## src/rtl/ifetch_pq.sv

```systemverilog
// Instruction fetch unit with a DEPTH-entry prefetch queue and 1-cycle imem.
// Ports: clk, reset, redirect/redirect_pc, imem_en/imem_addr/imem_rdata,
//   out_valid/out_ready/out_pc/out_instr (+ out_err with IFETCH_ALIGN_CHK_EN).
module ifetch_pq #(
  parameter int XLEN = 32,
  parameter int DEPTH = 4,
  parameter logic [XLEN-1:0] RESET_PC = '0
) (
  input  logic            clk,
  input  logic            reset,
  input  logic            redirect,
  input  logic [XLEN-1:0] redirect_pc,
  output logic            imem_en,
  output logic [XLEN-3:0] imem_addr,
  input  logic [XLEN-1:0] imem_rdata,
  output logic            out_valid,
  input  logic            out_ready,
  output logic [XLEN-1:0] out_pc,
  output logic [XLEN-1:0] out_instr
`ifdef IFETCH_ALIGN_CHK_EN
  ,
  output logic            out_err
`endif
);

  localparam int AW = $clog2(DEPTH);
  localparam int CW = AW + 2;

  logic [XLEN-1:0] pc_mem_q [DEPTH];
  logic [XLEN-1:0] ins_mem_q [DEPTH];
  logic [AW-1:0]   rd_ptr_q;
  logic [AW-1:0]   wr_ptr_q;
  logic [AW:0]     count_q;
  logic [AW:0]     count_d;
  logic [XLEN-1:0] fetch_pc_q;
  logic [XLEN-1:0] fetch_pc_d;
  logic            infl_q;
  logic            infl_d;
  logic [XLEN-1:0] infl_pc_q;
  logic [XLEN-1:0] infl_pc_d;

  logic            pop;
  logic            push;
  logic            issue_ok;
  logic            redir_rd;
  logic            misalign;
  logic            halt_q;
  logic            infl_err_q;
  logic [XLEN-1:0] rpc;
  logic [XLEN-1:0] push_ins;
  logic [CW-1:0]   occ;

`ifdef IFETCH_ALIGN_CHK_EN
  logic            err_mem_q [DEPTH];

  // Misaligned target: no read, one error entry, fetch halts until redirect.
  assign misalign = redirect_pc[1:0] != 2'b00;
  assign rpc      = redirect_pc;
`else
  logic            unused_lo;

  assign unused_lo = ^redirect_pc[1:0];
  assign misalign  = 1'b0;
  assign rpc       = {redirect_pc[XLEN-1:2], 2'b00};
`endif

  assign pop      = out_valid && out_ready && !redirect;
  assign push     = infl_q && !redirect;
  assign occ      = CW'(count_q) + CW'(infl_q);
  // Credit check counts the in-flight slot so a push never hits a full FIFO.
  assign issue_ok = !redirect && !halt_q
                    && (occ < CW'(DEPTH) + CW'(pop));
  assign redir_rd = redirect && !misalign;
  assign push_ins = infl_err_q ? '0 : imem_rdata;

  assign imem_en   = !reset && (redir_rd || issue_ok);
  assign imem_addr = redirect ? redirect_pc[XLEN-1:2]
                              : fetch_pc_q[XLEN-1:2];

  assign out_valid = count_q != '0;
  assign out_pc    = out_valid ? pc_mem_q[rd_ptr_q] : '0;
  assign out_instr = out_valid ? ins_mem_q[rd_ptr_q] : '0;
`ifdef IFETCH_ALIGN_CHK_EN
  assign out_err   = out_valid ? err_mem_q[rd_ptr_q] : 1'b0;
`endif

  always_comb begin
    count_d    = count_q;
    fetch_pc_d = fetch_pc_q;
    infl_d     = 1'b0;
    infl_pc_d  = fetch_pc_q;
    if (redirect) begin
      count_d    = '0;
      fetch_pc_d = rpc + XLEN'(4);
      // A misaligned redirect reuses the in-flight slot for its error entry.
      infl_d     = 1'b1;
      infl_pc_d  = rpc;
    end else begin
      count_d = count_q + (AW+1)'(push) - (AW+1)'(pop);
      infl_d  = issue_ok;
      if (issue_ok) begin
        fetch_pc_d = fetch_pc_q + XLEN'(4);
      end
    end
  end

  always_ff @(posedge clk) begin
    if (reset) begin
      count_q    <= '0;
      rd_ptr_q   <= '0;
      wr_ptr_q   <= '0;
      fetch_pc_q <= RESET_PC;
      infl_q     <= 1'b0;
      infl_pc_q  <= '0;
      infl_err_q <= 1'b0;
      halt_q     <= 1'b0;
      for (int i = 0; i < DEPTH; i++) begin
        pc_mem_q[i]  <= '0;
        ins_mem_q[i] <= '0;
`ifdef IFETCH_ALIGN_CHK_EN
        err_mem_q[i] <= 1'b0;
`endif
      end
    end else begin
      count_q    <= count_d;
      fetch_pc_q <= fetch_pc_d;
      infl_q     <= infl_d;
      infl_pc_q  <= infl_pc_d;
      if (redirect) begin
        rd_ptr_q   <= '0;
        wr_ptr_q   <= '0;
        infl_err_q <= misalign;
        halt_q     <= misalign;
      end else begin
        infl_err_q <= 1'b0;
        if (pop) begin
          rd_ptr_q <= rd_ptr_q + 1'b1;
        end
        if (push) begin
          wr_ptr_q            <= wr_ptr_q + 1'b1;
          pc_mem_q[wr_ptr_q]  <= infl_pc_q;
          ins_mem_q[wr_ptr_q] <= push_ins;
`ifdef IFETCH_ALIGN_CHK_EN
          err_mem_q[wr_ptr_q] <= infl_err_q;
`endif
        end
      end
    end
  end

endmodule

```

## config.mk

```make
export PLATFORM = asap7
export DESIGN_NAME = ifetch_pq
export DESIGN_NICKNAME = d
export VERILOG_FILES = /design/src/rtl/ifetch_pq.sv
export SDC_FILE = /design/constraint.sdc
export NUM_CORES = 1
export LEC_CHECK = 0
export ABC_AREA = 1
export BUFFER_PORTS_ARGS = -buffer_cell BUFx2_ASAP7_75t_R
export CORE_ASPECT_RATIO = 1.2
export CORE_MARGIN = 2.5
export CORE_UTILIZATION = 45
export CORNER = BC
export DETAILED_ROUTE_END_ITERATION = 8
export HOLD_SLACK_MARGIN = 3.0
export PLACE_DENSITY = 0.72
export SETUP_SLACK_MARGIN = 50.0
export SLEW_MARGIN = 20
export SYNTH_ARGS = -nofsm -noshare
export SYNTH_HDL_FRONTEND = slang
export SYNTH_SLANG_ARGS = --single-unit
```

## constraint.sdc

```tcl
# times in ps, capacitances in fF
create_clock -name clk -period 470 [get_ports clk]
set_input_delay 47 -clock clk [delete_from_list [all_inputs] [get_ports clk]]
set_output_delay 47 -clock clk [all_outputs]
set_load 3 [all_outputs]
```

==> results, run 1 <==
- The worst path required time is around 420 ps.
- The maximum number of pins on one net before global-route repair is about 130.
- For this run, design rule violations remaining after detail routing come to 0.
- By instance count, the leading cell after synthesis is AO21x1_ASAP7_75t_R.
- Static timing analysis puts the maximum clock frequency at roughly 2.4 GHz.
- The row count is 88.
- Among all flip-flop cells after synthesis, the most frequent one is DFFHQNx1_ASAP7_75t_R.
- From synthesis to final layout, the design area changed by 8.27%.
- The first detailed-routing pass ran for 4 iterations.
- The critical path's top delay family is flip-flops.
- The maximum number of buffers from clock root to sink is 3.
- DFFHQNx1_ASAP7_75t_R takes more of the synthesized area than any other cell.
- The class of the most critical setup path is flip-flop to primary output.
- The number of buffers and inverters on the critical path is 2.
- The total via count after detailed routing is about 15000.
- The detailed-route wire length per cell is 2.47 um.
- The first routing iteration left ~310 violations.
- The CTS buffer count is 18.
- The antenna diode instance count is 0.
- Once detail routing completed, the nets flagged for antenna violations numbered 0.
- The share of synthesized area in the top cell type comes to ~43%.
- The wire length of the first global-routing pass is approximately 7.5 mm.
- Of the total power, the share spent switching nets is 24.5%.
- The die is ~29 um tall.
- The total setup violations reported at the end of the flow is 0.
- The minimum hold slack is 7.15 ps.
- In this run the worst path has a maximum fanout of 84.
- The post-route fraction of the period consumed by the critical path is 89.7%.
- After the last flow step, the layout net total stands at 1888.
- The cell sitting at the root of the clock tree is a BUFx8_ASAP7_75t_R.
- The leakage power summed over all cells is 140 nW.
- For this configuration, the core starts out at a cell density of 45.7%.
- The area of the placeable core is about 470 um^2.
- The remaining global-route overflow is 0.
- After clock tree synthesis, the clock-pin slew on the worst setup and hold paths is approximately 14 ps.
- The flow ran to the end, and the final reports show no timing, DRC or antenna violations.
- The power density over cell area is 8950 mW/mm^2.
- For this run, the number of Yosys warnings is 1.
- For this run, asynchronously set or reset flops after synthesis account for 0%.
- At the pin with the least slew margin, the transition time is 250 ps.
- In this run the tightest slew margin relative to its limit is around 22%.
- Combinational logic is responsible for between 10% and 20% of the overall power.
- Synthesis instantiated 34 different standard cells from the library.
- The die covers between 700 and 800 um^2.
- The tool flagged a number of max-cap violations equal to 0.
- The critical path capture point type is a primary output.
- The delay of the slowest critical-path stage is approximately 87 ps.
- The worst-path cell with the longest stage delay is DFFHQNx2_ASAP7_75t_R.
- In the synthesized netlist, the cells that appear most often are 331 x AO21x1_ASAP7_75t_R, 323 x INVx1_ASAP7_75t_R, 318 x DFFHQNx1_ASAP7_75t_R.
- The number of global-route vias before repair is around 14000.
- Synthesis handed over a netlist of ~1700 instances.
- From left edge to right edge, the die measures about 25 um.
- The final setup skew is ~7.6 ps.
- The worst hold-check path type is primary input to flip-flop.
- The cell area that synthesis handed to floorplanning was 216 um^2.
- After routing, the total negative slack on setup checks comes to 0 ps.
- For this run, the total global-route usage over all layers was measured as under 10%.
- Total power for the finished layout comes to 2.09 mW.
- The critical path arrival is approximately 370 ps.
- The clock network fraction of design power is 38.3%.
- Across the VDD grid, the largest voltage drop is ~0.0037 V.
- The level count of the clock H-tree is 1.
- After detailed routing, the number of vias per cell comes to about 7.5.
- The internal power of the cells totals roughly 1.6 mW.
- The I/O pin count is around 160.
- The time the final worst path needs with I/O delays and setup is ~420 ps.
- The critical path goes through BUFx6f > AO21x1 > AO21x1 > AOI21x1 > BUFx2.
- The final weighted congestion in routability-driven placement is roughly 0.53.
- The post-DP HPWL is 2.96 mm.
- STA classifies the critical path startpoint as a flip-flop.
- In this design, the critical path's most frequently occurring cell is AO21x1_ASAP7_75t_R.
- Post-CTS timing repair inserted 0 buffers for setup.
- The clock latency at the later pin of the worst-skew pair is around 69 ps.
- The mean area per synthesized cell is ~0.13 um^2.
- The count of final hold-check violations is 0.
- Ranked by total cell area, the synthesized netlist is headed by DFFHQNx1_ASAP7_75t_R 43%, AO21x1_ASAP7_75t_R 13%, AO22x1_ASAP7_75t_R 7.6%, INVx1_ASAP7_75t_R 6.5%, AOI21x1_ASAP7_75t_R 5.6%.
- The final number of max-transition violations is 0.
- TritonCTS built the clock tree.
- Summed over all layers, the routed wires come to about 5.0 mm.
- Setup repair after global routing left no endpoint under its margin.
- Per report_power, the sequential group accounts for between 50% and 60% of the total.
- In this run the power spent charging and discharging nets is roughly 0.5 mW.
- In this run the tool buffered the top-level ports with around 160 buffer cells.
- The sequential cell area fraction in the yosys report is 42.9%.
- In the final layout, the share of cells above drive strength 1 is roughly a fifth.
- The clock net in this run drives a total of roughly 320 sinks.
- The count of state elements after synthesis is around 320.
[worst reg2reg max path: cells and delay by family (launching register included)]
| family | cells | stage delay (ps) |
|---|---|---|
| AND/OR/NAND/NOR | 3 | 76 |
| AO/OA/AOI/OAI | 4 | 113 |
| buffers and inverters | 1 | 48 |
| flip-flops | 1 | 50 |
[cell usage in the layout (no fill, tap or decap), drive strengths merged, types with 26 or more instances in the layout]
cell type and n:
AND2 26, AO22 125, AOI21 104, AND3 71, DFFHQN 318, AO32 62
INV 337, AO21 331, BUF 238, NOR2 66, NAND2 56, OAI21 26
[metal layers]
metal / track usage, % / wire (um) / vias up
M1: - / - / 5907
M2: 18.4 / 1860 / 8095
M3: 15.9 / 2350 / 954
M4: 3.24 / 673 / 85
M5: 0.959 / 85 / 0
M6: 0 / 0 / 0
M7: 0 / 0 / -
[state kept, by name, summed over array words and instances, names as in the netlist, named ones only]
signal and flops:
infl_q 1, infl_pc_q 30, fetch_pc_q 30, wr_ptr_q 2, pc_mem_q 120, count_q 3, rd_ptr_q 2, ins_mem_q 128
[stage by stage]
step | cells | setup WS (ps) | utilization [%] | instance area [um^2]
6_report | 2007 | 48.6 | 49.4 | 234
5_1_grt | 2007 | 56.6 | 49.4 | 234
4_1_cts | 2006 | 90.4 | 49.4 | 234
3_5_place_dp | 1942 | 120 | 47.3 | 224
3_3_place_gp | 1942 | 123 | 47.3 | 224
2_1_floorplan | 1724 | 233 | - | 216
[layout make-up]
cell class	instances	area [um^2]
tap	176	5.13
tie	2	0.0875
fill	2369	239
multi-input combinational	936	97.6
clock buffer	30	7.44
clock inverter	2	0.175
timing repair buffer	208	15.9
inverter	335	14.9
sequential	318	92.7
[power by group through the flow]
stage,clock (mW),combinational [mW],sequential [mW]
2_1_floorplan,0,0.173,1.10
3_3_place_gp,0,0.210,1.11
3_5_place_dp,0,0.211,1.11
4_1_cts,0.807,0.218,1.07
5_1_grt,0.834,0.229,1.07
6_report,0.802,0.219,1.07
[what timing repair did]
item / CTS / global route
endpoints found under the hold margin: 116 / 0
resized for setup: 0 / 0
hold buffers: 32 / 0
[cell families (layout without fill, tap and decap cells)]
kind of cell	Yosys count	count (layout)	synth area share, %
and+or+nand+nor	242	242	11.0
buffers and inverters	468	575	11.9
other	1	2	0.0202
xor gates and xnor gates	21	21	1.58
AOI/OAI and AO/OA	672	672	32.5
adders and majority gates	1	1	0.0944
DFF	318	318	42.9
[final timing paths]
kind / slack [ps] / startpoint / cells after the start / end
worst max-delay path: 49 / flip-flop / 5 / out_pc[15]
worst min-delay path: 7 / redirect_pc[15] / 3 / infl_pc_q[15]
worst max register to register: 171 / count_q[1] / 8 / fetch_pc_q[15]
worst min register to register: 39 / fetch_pc_q[9] / 1 / fetch_pc_q[9]
No activity file was read; power rests on OpenSTA's default activity.
==> run 2, diff against run 1 <==
- HOLD_SLACK_MARGIN: 3.0 -> 15.0
- SETUP_SLACK_MARGIN: 50.0 -> unset
- SKIP_CTS_REPAIR_TIMING: unset -> 1
==> run 2 against run 1 <==
Die area unchanged. Register-to-register slack improved by 3 ps. Design area increased by 2.1%. Largest cell class unchanged. Routed wire length increased by 1.3%. Critical path depth unchanged. Highest routed layer unchanged. Clock-buffer cell count unchanged. Cell count increased by 3.4%.
==> results, run 2 (synthesis results as in run 1) <==
- The run finished with clean final reports.
- The floorplan die height is 29.0 um.
- The peak supply drop is ~0.0037 V.
- The CTS buffer count is 18.
- The number of global-route vias before repair is about 14000.
- Headroom to the max-slew limit came out at 18.0%.
- The DRC marker count from the first detailed-route iteration is ~310.
- The critical path capture point type is a primary output.
- The full die area is roughly 730 um^2.
- The antenna diode instance count is 0.
- The I/O pin count is 164.
- The initial utilization of the core area, before any placement, comes to 45.7%.
- The remaining global-route overflow is 0.
- The most common library cell in the layout ignoring fill and taps is AO21x1_ASAP7_75t_R.
- The growth of design area from synthesis to finish is 10.6%.
- The maximum number of pins on one net before global-route repair is between 100 and 150.
- The wire length of the first global-routing pass is around 7.4 mm.
- The leakage power summed over all cells is 143 nW.
- TritonCTS built the clock tree.
- The worst min-delay path endpoint is ins_mem_q[3][26].
- The level count of the clock H-tree is 1.
- The horizontal die dimension is around 25 um.
- Clock-pin slew was measured on the worst setup and hold paths at 15 ps.
- Leaving out fill and tap cells, the most frequent cells in the layout are 331 x AO21x1_ASAP7_75t_R, 321 x INVx1_ASAP7_75t_R, 317 x DFFHQNx1_ASAP7_75t_R.
- The clock latency at the later pin of the worst-skew pair is around 68 ps.
- Setup repair after global routing left no endpoint under its margin.
- Of the cells placed in the final design, the portion with a size suffix greater than 1 is about 22%.
- The setup slack of the worst register-to-register path is between 150 and 200 ps.
- The worst hold-check path type is primary input to flip-flop.
- The area of the placeable core is about 470 um^2.
- The reg-to-reg critical path endpoint is fetch_pc_q[22].
- Wires add up to between 5 and 6 mm.
- The footprint of the multi-input gates is ~100 um^2.
- The worst reg2reg path startpoint is count_q[1].
- The hold-critical path depth is 4.
- The sequential cell area is 92.7 um^2.
- Static timing analysis puts the maximum clock frequency at 2.35 GHz.
- The DRC violation count after routing is 0.
- The final setup skew is just over 8 ps.
- Counting cells, the worst reg-to-reg path comes to 9.
- The row count is 88.
- The number of nets in the layout is ~2000.
- The total via count after detailed routing is about 15000.
- The number of sinks driven by the clock tree is 318.
- The register with the most flip-flops in the layout has 128 of them.
- Clock tree synthesis selected as its root buffer the cell BUFx8_ASAP7_75t_R.
- The maximum number of buffers from clock root to sink is 3.
- The top fanout value on the critical path is 84.
- The port buffer count is around 160.
- The critical hold path startpoint is imem_rdata[26].
- The critical path in this run is classified as flip-flop to primary output.
- Once layout is done, the placed cells without fillers occupy roughly 240 um^2.
- Adding up every negative setup slack in the final design gives 0 ps.
- After detailed routing, the average wire length per cell comes to around 2.4 um.
- The total setup violations reported at the end of the flow is 0.
- Counting the fill cells in the layout gives about 2400.
- After layout, the minimum clock period comes to around 430 ps.
- Power spread over the standard cell area amounts to approximately 8800 mW/mm^2.
- The post-detailed-route count of antenna-violating nets is 0.
- The final weighted congestion in routability-driven placement is around 0.53.
- ins_mem_q holds more flip-flops than any other register.
- STA puts the critical path data required time at around 420 ps.
- The overall fraction of global-route tracks in use is 7.89%.
- The count of final hold-check violations is 0.
- The worst path uses 90.6% of the clock period.
- The final number of max-transition violations is 0.
- The count of TritonRoute iterations in the first routing pass is 4.
- The largest registers in the layout are ins_mem_q (128), pc_mem_q (120).
- For the worst setup path, the data arrival time is roughly 380 ps.
- The ratio of routed vias to standard cells is around 7.4.
- The worst setup path is launched from a flip-flop.
- At the pin with the least slew margin, the transition time is roughly 260 ps.
- The total placed instance area is between 200 and 250 um^2.
- Once detailed placement completed, the half-perimeter wirelength came to 2.96 mm.
- The number of max-cap violations is 0.
## run 2: worst max-delay path, cell delays in order (launching register included)
cell	delay [ps]
DFFHQNx2_ASAP7_75t_R	86
BUFx6f_ASAP7_75t_R	42
AO21x1_ASAP7_75t_R	42
AO21x1_ASAP7_75t_R	18
AOI21x1_ASAP7_75t_R	12
BUFx2_ASAP7_75t_R	23
## run 2: metrics by stage
step                cells  hold WS, ps  util [%]  power, mW  setup WS (ps)
floorplan            1724         36.5         -       1.28            233
global placement     1942         37.4      47.3       1.32            123
detailed placement   1942         38.2      47.3       1.32            120
CTS                  1974        -7.42      48.9       2.09           90.4
global route         2075         15.1      50.5       2.15           56.7
finish               2075         14.4      50.5       2.11           44.3
## run 2: where the power goes
group          switching (mW)  total (mW)  leakage [nW]  internal, mW
Combinational           0.136       0.232          83.5        0.0957
Sequential             0.0176        1.07          52.2          1.06
Clock                   0.362       0.801          7.38         0.439
Total                   0.516        2.11           143          1.59
## run 2: worst max path at each step
stage                     startpoint                to  slack (ps)  depth (start not counted)
final                      flip-flop        out_pc[15]          44                          5
after floorplan           count_q[1]        count_q[2]         233                          9
after global placement         reset  ins_mem_q[2][23]         123                          8
after detailed placement       reset  ins_mem_q[0][28]         120                          8
after global routing       flip-flop        out_pc[15]          57                          5
after CTS                  flip-flop        out_pc[27]          90                          6
## run 2: layer usage
| metal | vias up | share of wire, % | track usage [%] | wire, um |
|---|---|---|---|---|
| M1 | 6044 | - | - | - |
| M2 | 8300 | 38 | 18.2 | 1900 |
| M3 | 958 | 48 | 15.7 | 2400 |
| M4 | 86 | 13 | 3.31 | 632 |
| M5 | 0 | 1.8 | 1.07 | 92 |
| M6 | 0 | 0 | 0 | 0 |
| M7 | - | 0 | 0 | 0 |
## run 2: final cells by class
| class | instances | share of cell area (%) |
|---|---|---|
| inverters | 335 | 6.22 |
| tie cells | 2 | 0.0366 |
| well taps | 176 | 2.15 |
| clock inverters | 2 | 0.0732 |
| repair buffers | 276 | 8.74 |
| clock buffers | 30 | 3.11 |
| flip-flops and latches | 318 | 38.8 |
| multi-input cells | 936 | 40.9 |
==> run 3, diff against run 2 <==
- MAX_ROUTING_LAYER: unset -> M5
==> run 3 against run 2 <==
Sequential cell count stayed put. Combinational power hardly changed. Sequential power is essentially flat. First-iteration DRC count shrank 6.1%. Global-route usage is 2.4 points higher. Critical path depth up 1. Clock power fell by 5.4%. Via count increased by 0.14%. Utilization is essentially flat. Fmax rose by 12%. Clock-buffer cell count decreased by 4. Highest routed layer unchanged.
==> results, run 3 (synthesis results as in run 1) <==
- After detailed placement, the total cell area comes to 224 um^2.
- The M3 layer wire length in the routed design is ~2.4 mm.
- The top fanout value on the critical path is 32.
- The final setup skew is 7.01 ps.
- The peak supply drop is 0.00393 V.
- Traced cell by cell, the critical path runs through AND2x2 > NAND2x1 > INVx2 > BUFx3 > AOI21x1 > BUFx2.
- The post-route fraction of the period consumed by the critical path is between 80 and 90%.
- Measured along the x axis, the die boundary spans about 25 um.
- STA classifies the critical path endpoint as a primary output.
- The remaining global-route overflow is 0.
- The worst path buffer plus inverter count is 3.
- Dividing total power by cell area gives a power density of 8640 mW/mm^2.
- The port buffer count is 159.
- At the pin with the least slew margin, the transition time is 191 ps.
- The most flop-heavy register is ins_mem_q.
- CTS placed an instance of BUFx8_ASAP7_75t_R at the clock tree root.
- After detailed routing, the number of remaining DRC violations is 0.
- The delay of the slowest critical-path stage is between 50 and 60 ps.
- Cells fill roughly 50% of the core in the end.
- The flow ran to the end, and the final reports show no timing, DRC or antenna violations.
- Cells with a size suffix above 1 make up 21.9% of the layout.
- Across all register-to-register paths, the minimum setup slack is approximately 170 ps.
- The final weighted congestion in routability-driven placement is 0.574.
- The final number of max-transition violations was 0.
- At the worst endpoint, the arrival time is approximately 330 ps.
- The worst hold-check path type is primary input to flip-flop.
- The startpoint identified for the worst register-to-register timing path is count_q[1].
- Tracing the worst setup path back leads to its startpoint at count_q[1].
- The ratio of routed vias to standard cells is 7.40.
- The first global-routing pass estimated 7.50 mm of wire.
- The clock tree from TritonCTS is done.
- The launching element type of the critical path is a flip-flop.
- The tree built by TritonCTS fans out to roughly 320 sinks.
- Dividing the detail-routed wire length by the instance count gives 2.43 um.
- The floorplan die height is between 20 and 30 um.
- The final layout contains around 2000 nets.
- The worst path needs around 380 ps of the cycle, external delays included.
- The first TritonRoute pass finished after 4 iterations.
- The final instance area is ~240 um^2.
- Summed over all cells, the static leakage comes to roughly 140 nW.
- Once detailed placement completed, the half-perimeter wirelength came to just over 3 mm.
- For the worst setup path, the data required time is 423 ps.
- The area of the placeable core is roughly 470 um^2.
- The total via count after detailed routing is ~15000.
- The number of global-route vias before repair is 13600.
- For the worst-skew pair, the clock arrives at the later sink with an insertion delay of 66 ps.
- The most critical setup path has its endpoint at out_pc[21].
- The maximum number of pins on one net before global-route repair is about 130.
- The maximum number of buffers from clock root to sink is 3.
- The overall fraction of global-route tracks in use is approximately a tenth.
- The routed design uses roughly 650 um of M4 wire.
- The summed negative setup slack over all endpoints is 0 ps.
- The number of max-cap violations is 0.
- The number of flip-flops under the largest register name is about 130.
- Static timing analysis puts the maximum clock frequency at 2.63 GHz.
- Setup repair after global routing left no endpoint under its margin.
- The worst max-slew margin expressed relative to the limit is roughly 40%.
- Once the floorplan was initialized, standard cells occupied between 40% and 50% of the core.
- In this run, the number of DRC markers left after iteration 0 of detailed routing was between 200 and 300.
- The CTS buffer count is 18.
- The critical path's top delay family is buffers and inverters.
- The wire length on M2 is about 1.9 mm.
- For the worst flop-to-flop path, the logic depth is 8.
- In this run the number of H-tree levels came out at 1.
- The most common library cell in the layout ignoring fill and taps is AO21x1_ASAP7_75t_R.
- The clock transition at the register clock pins on the worst setup and hold paths after CTS is around 14 ps.
- The routed wire length is 5.07 mm.
- The die covers 725 um^2.
- The reg-to-reg critical path endpoint is fetch_pc_q[15].
- The depth of the critical timing path with buffers and inverters included is 6.
- Setup violations remaining at the end of the flow were counted as 0.
- The I/O pin count is ~160.
- The count of final hold-check violations is 0.
- The count of nets left with antenna violations once routing finished came out at 0.
- The antenna diode instance count is 0.
- In the final layout, the registers with the most flip-flops are ins_mem_q (128), pc_mem_q (120).
- The row count is 88.
- The class of the most critical setup path is flip-flop to primary output.
- The worst-path cell with the longest stage delay is INVx2_ASAP7_75t_R.
- Leaving out fill and tap cells, the most frequent cells in the layout are 331 x AO21x1_ASAP7_75t_R, 321 x INVx1_ASAP7_75t_R, 317 x DFFHQNx1_ASAP7_75t_R.
- The growth of design area from synthesis to finish is 10.6%.
## run 3: changes by cell type in the layout (fill, tap and decap cells not counted), sizes merged
cell,change
BUF,+8
## run 3: how the worst min path moves through the flow
stage               startpoint               end  slack (ps)  cells after the start
2_1_floorplan    fetch_pc_q[9]     fetch_pc_q[9]          37                      1
3_3_place_gp     fetch_pc_q[9]     fetch_pc_q[9]          38                      1
3_5_place_dp     fetch_pc_q[9]     fetch_pc_q[9]          39                      1
4_1_cts         imem_rdata[20]  ins_mem_q[0][20]          -7                      2
5_1_grt        redirect_pc[13]     infl_pc_q[13]          15                      4
6_report        redirect_pc[8]      infl_pc_q[8]          13                      5
## run 3: where the power goes
| group | total, mW | internal, mW | switching (mW) |
|---|---|---|---|
| combinational | 0.234 | 0.0968 | 0.137 |
| clock | 0.758 | 0.403 | 0.355 |
| sequential | 1.07 | 1.06 | 0.0172 |
## run 3: stage by stage
stage	hold WS [ps]	setup slack, ps	instances	total power [mW]
finish	13.5	89.3	2083	2.06
detailed placement	38.6	118	1944	1.32
floorplan	36.5	233	1724	1.28
CTS	-6.97	89.2	1972	2.05
global placement	37.5	123	1944	1.32
global route	15.2	74.9	2083	2.11
## run 3: layout make-up
type | instances | area, um^2
clock buffers | 26 | 6.78
clock inverters | 2 | 0.204
fillers | 2355 | 235
inverters | 335 | 14.9
multi-input cells | 936 | 97.6
flip-flops and latches | 318 | 92.7
well taps | 176 | 5.13
tie cells | 2 | 0.0875
repair buffers | 288 | 21.5
## run 3: tightest hold or removal path, cell delays in order
cell and delay [ps]:
BUFx2_ASAP7_75t_R 11, NAND2x1_ASAP7_75t_R 8, INVx1_ASAP7_75t_R 6, NOR2x1_ASAP7_75t_R 12
NOR2x1_ASAP7_75t_R 8
## run 3: metal layers
metal  vias up  global-route usage, %  share of wire [%]
M5           0                   1.01                1.7
M1        6062                      -                  -
M3         990                   16.0                 48
M4          80                   3.28                 13
M2        8277                   18.2                 38
M6           0                      -                  0
M7           -                      -                  0
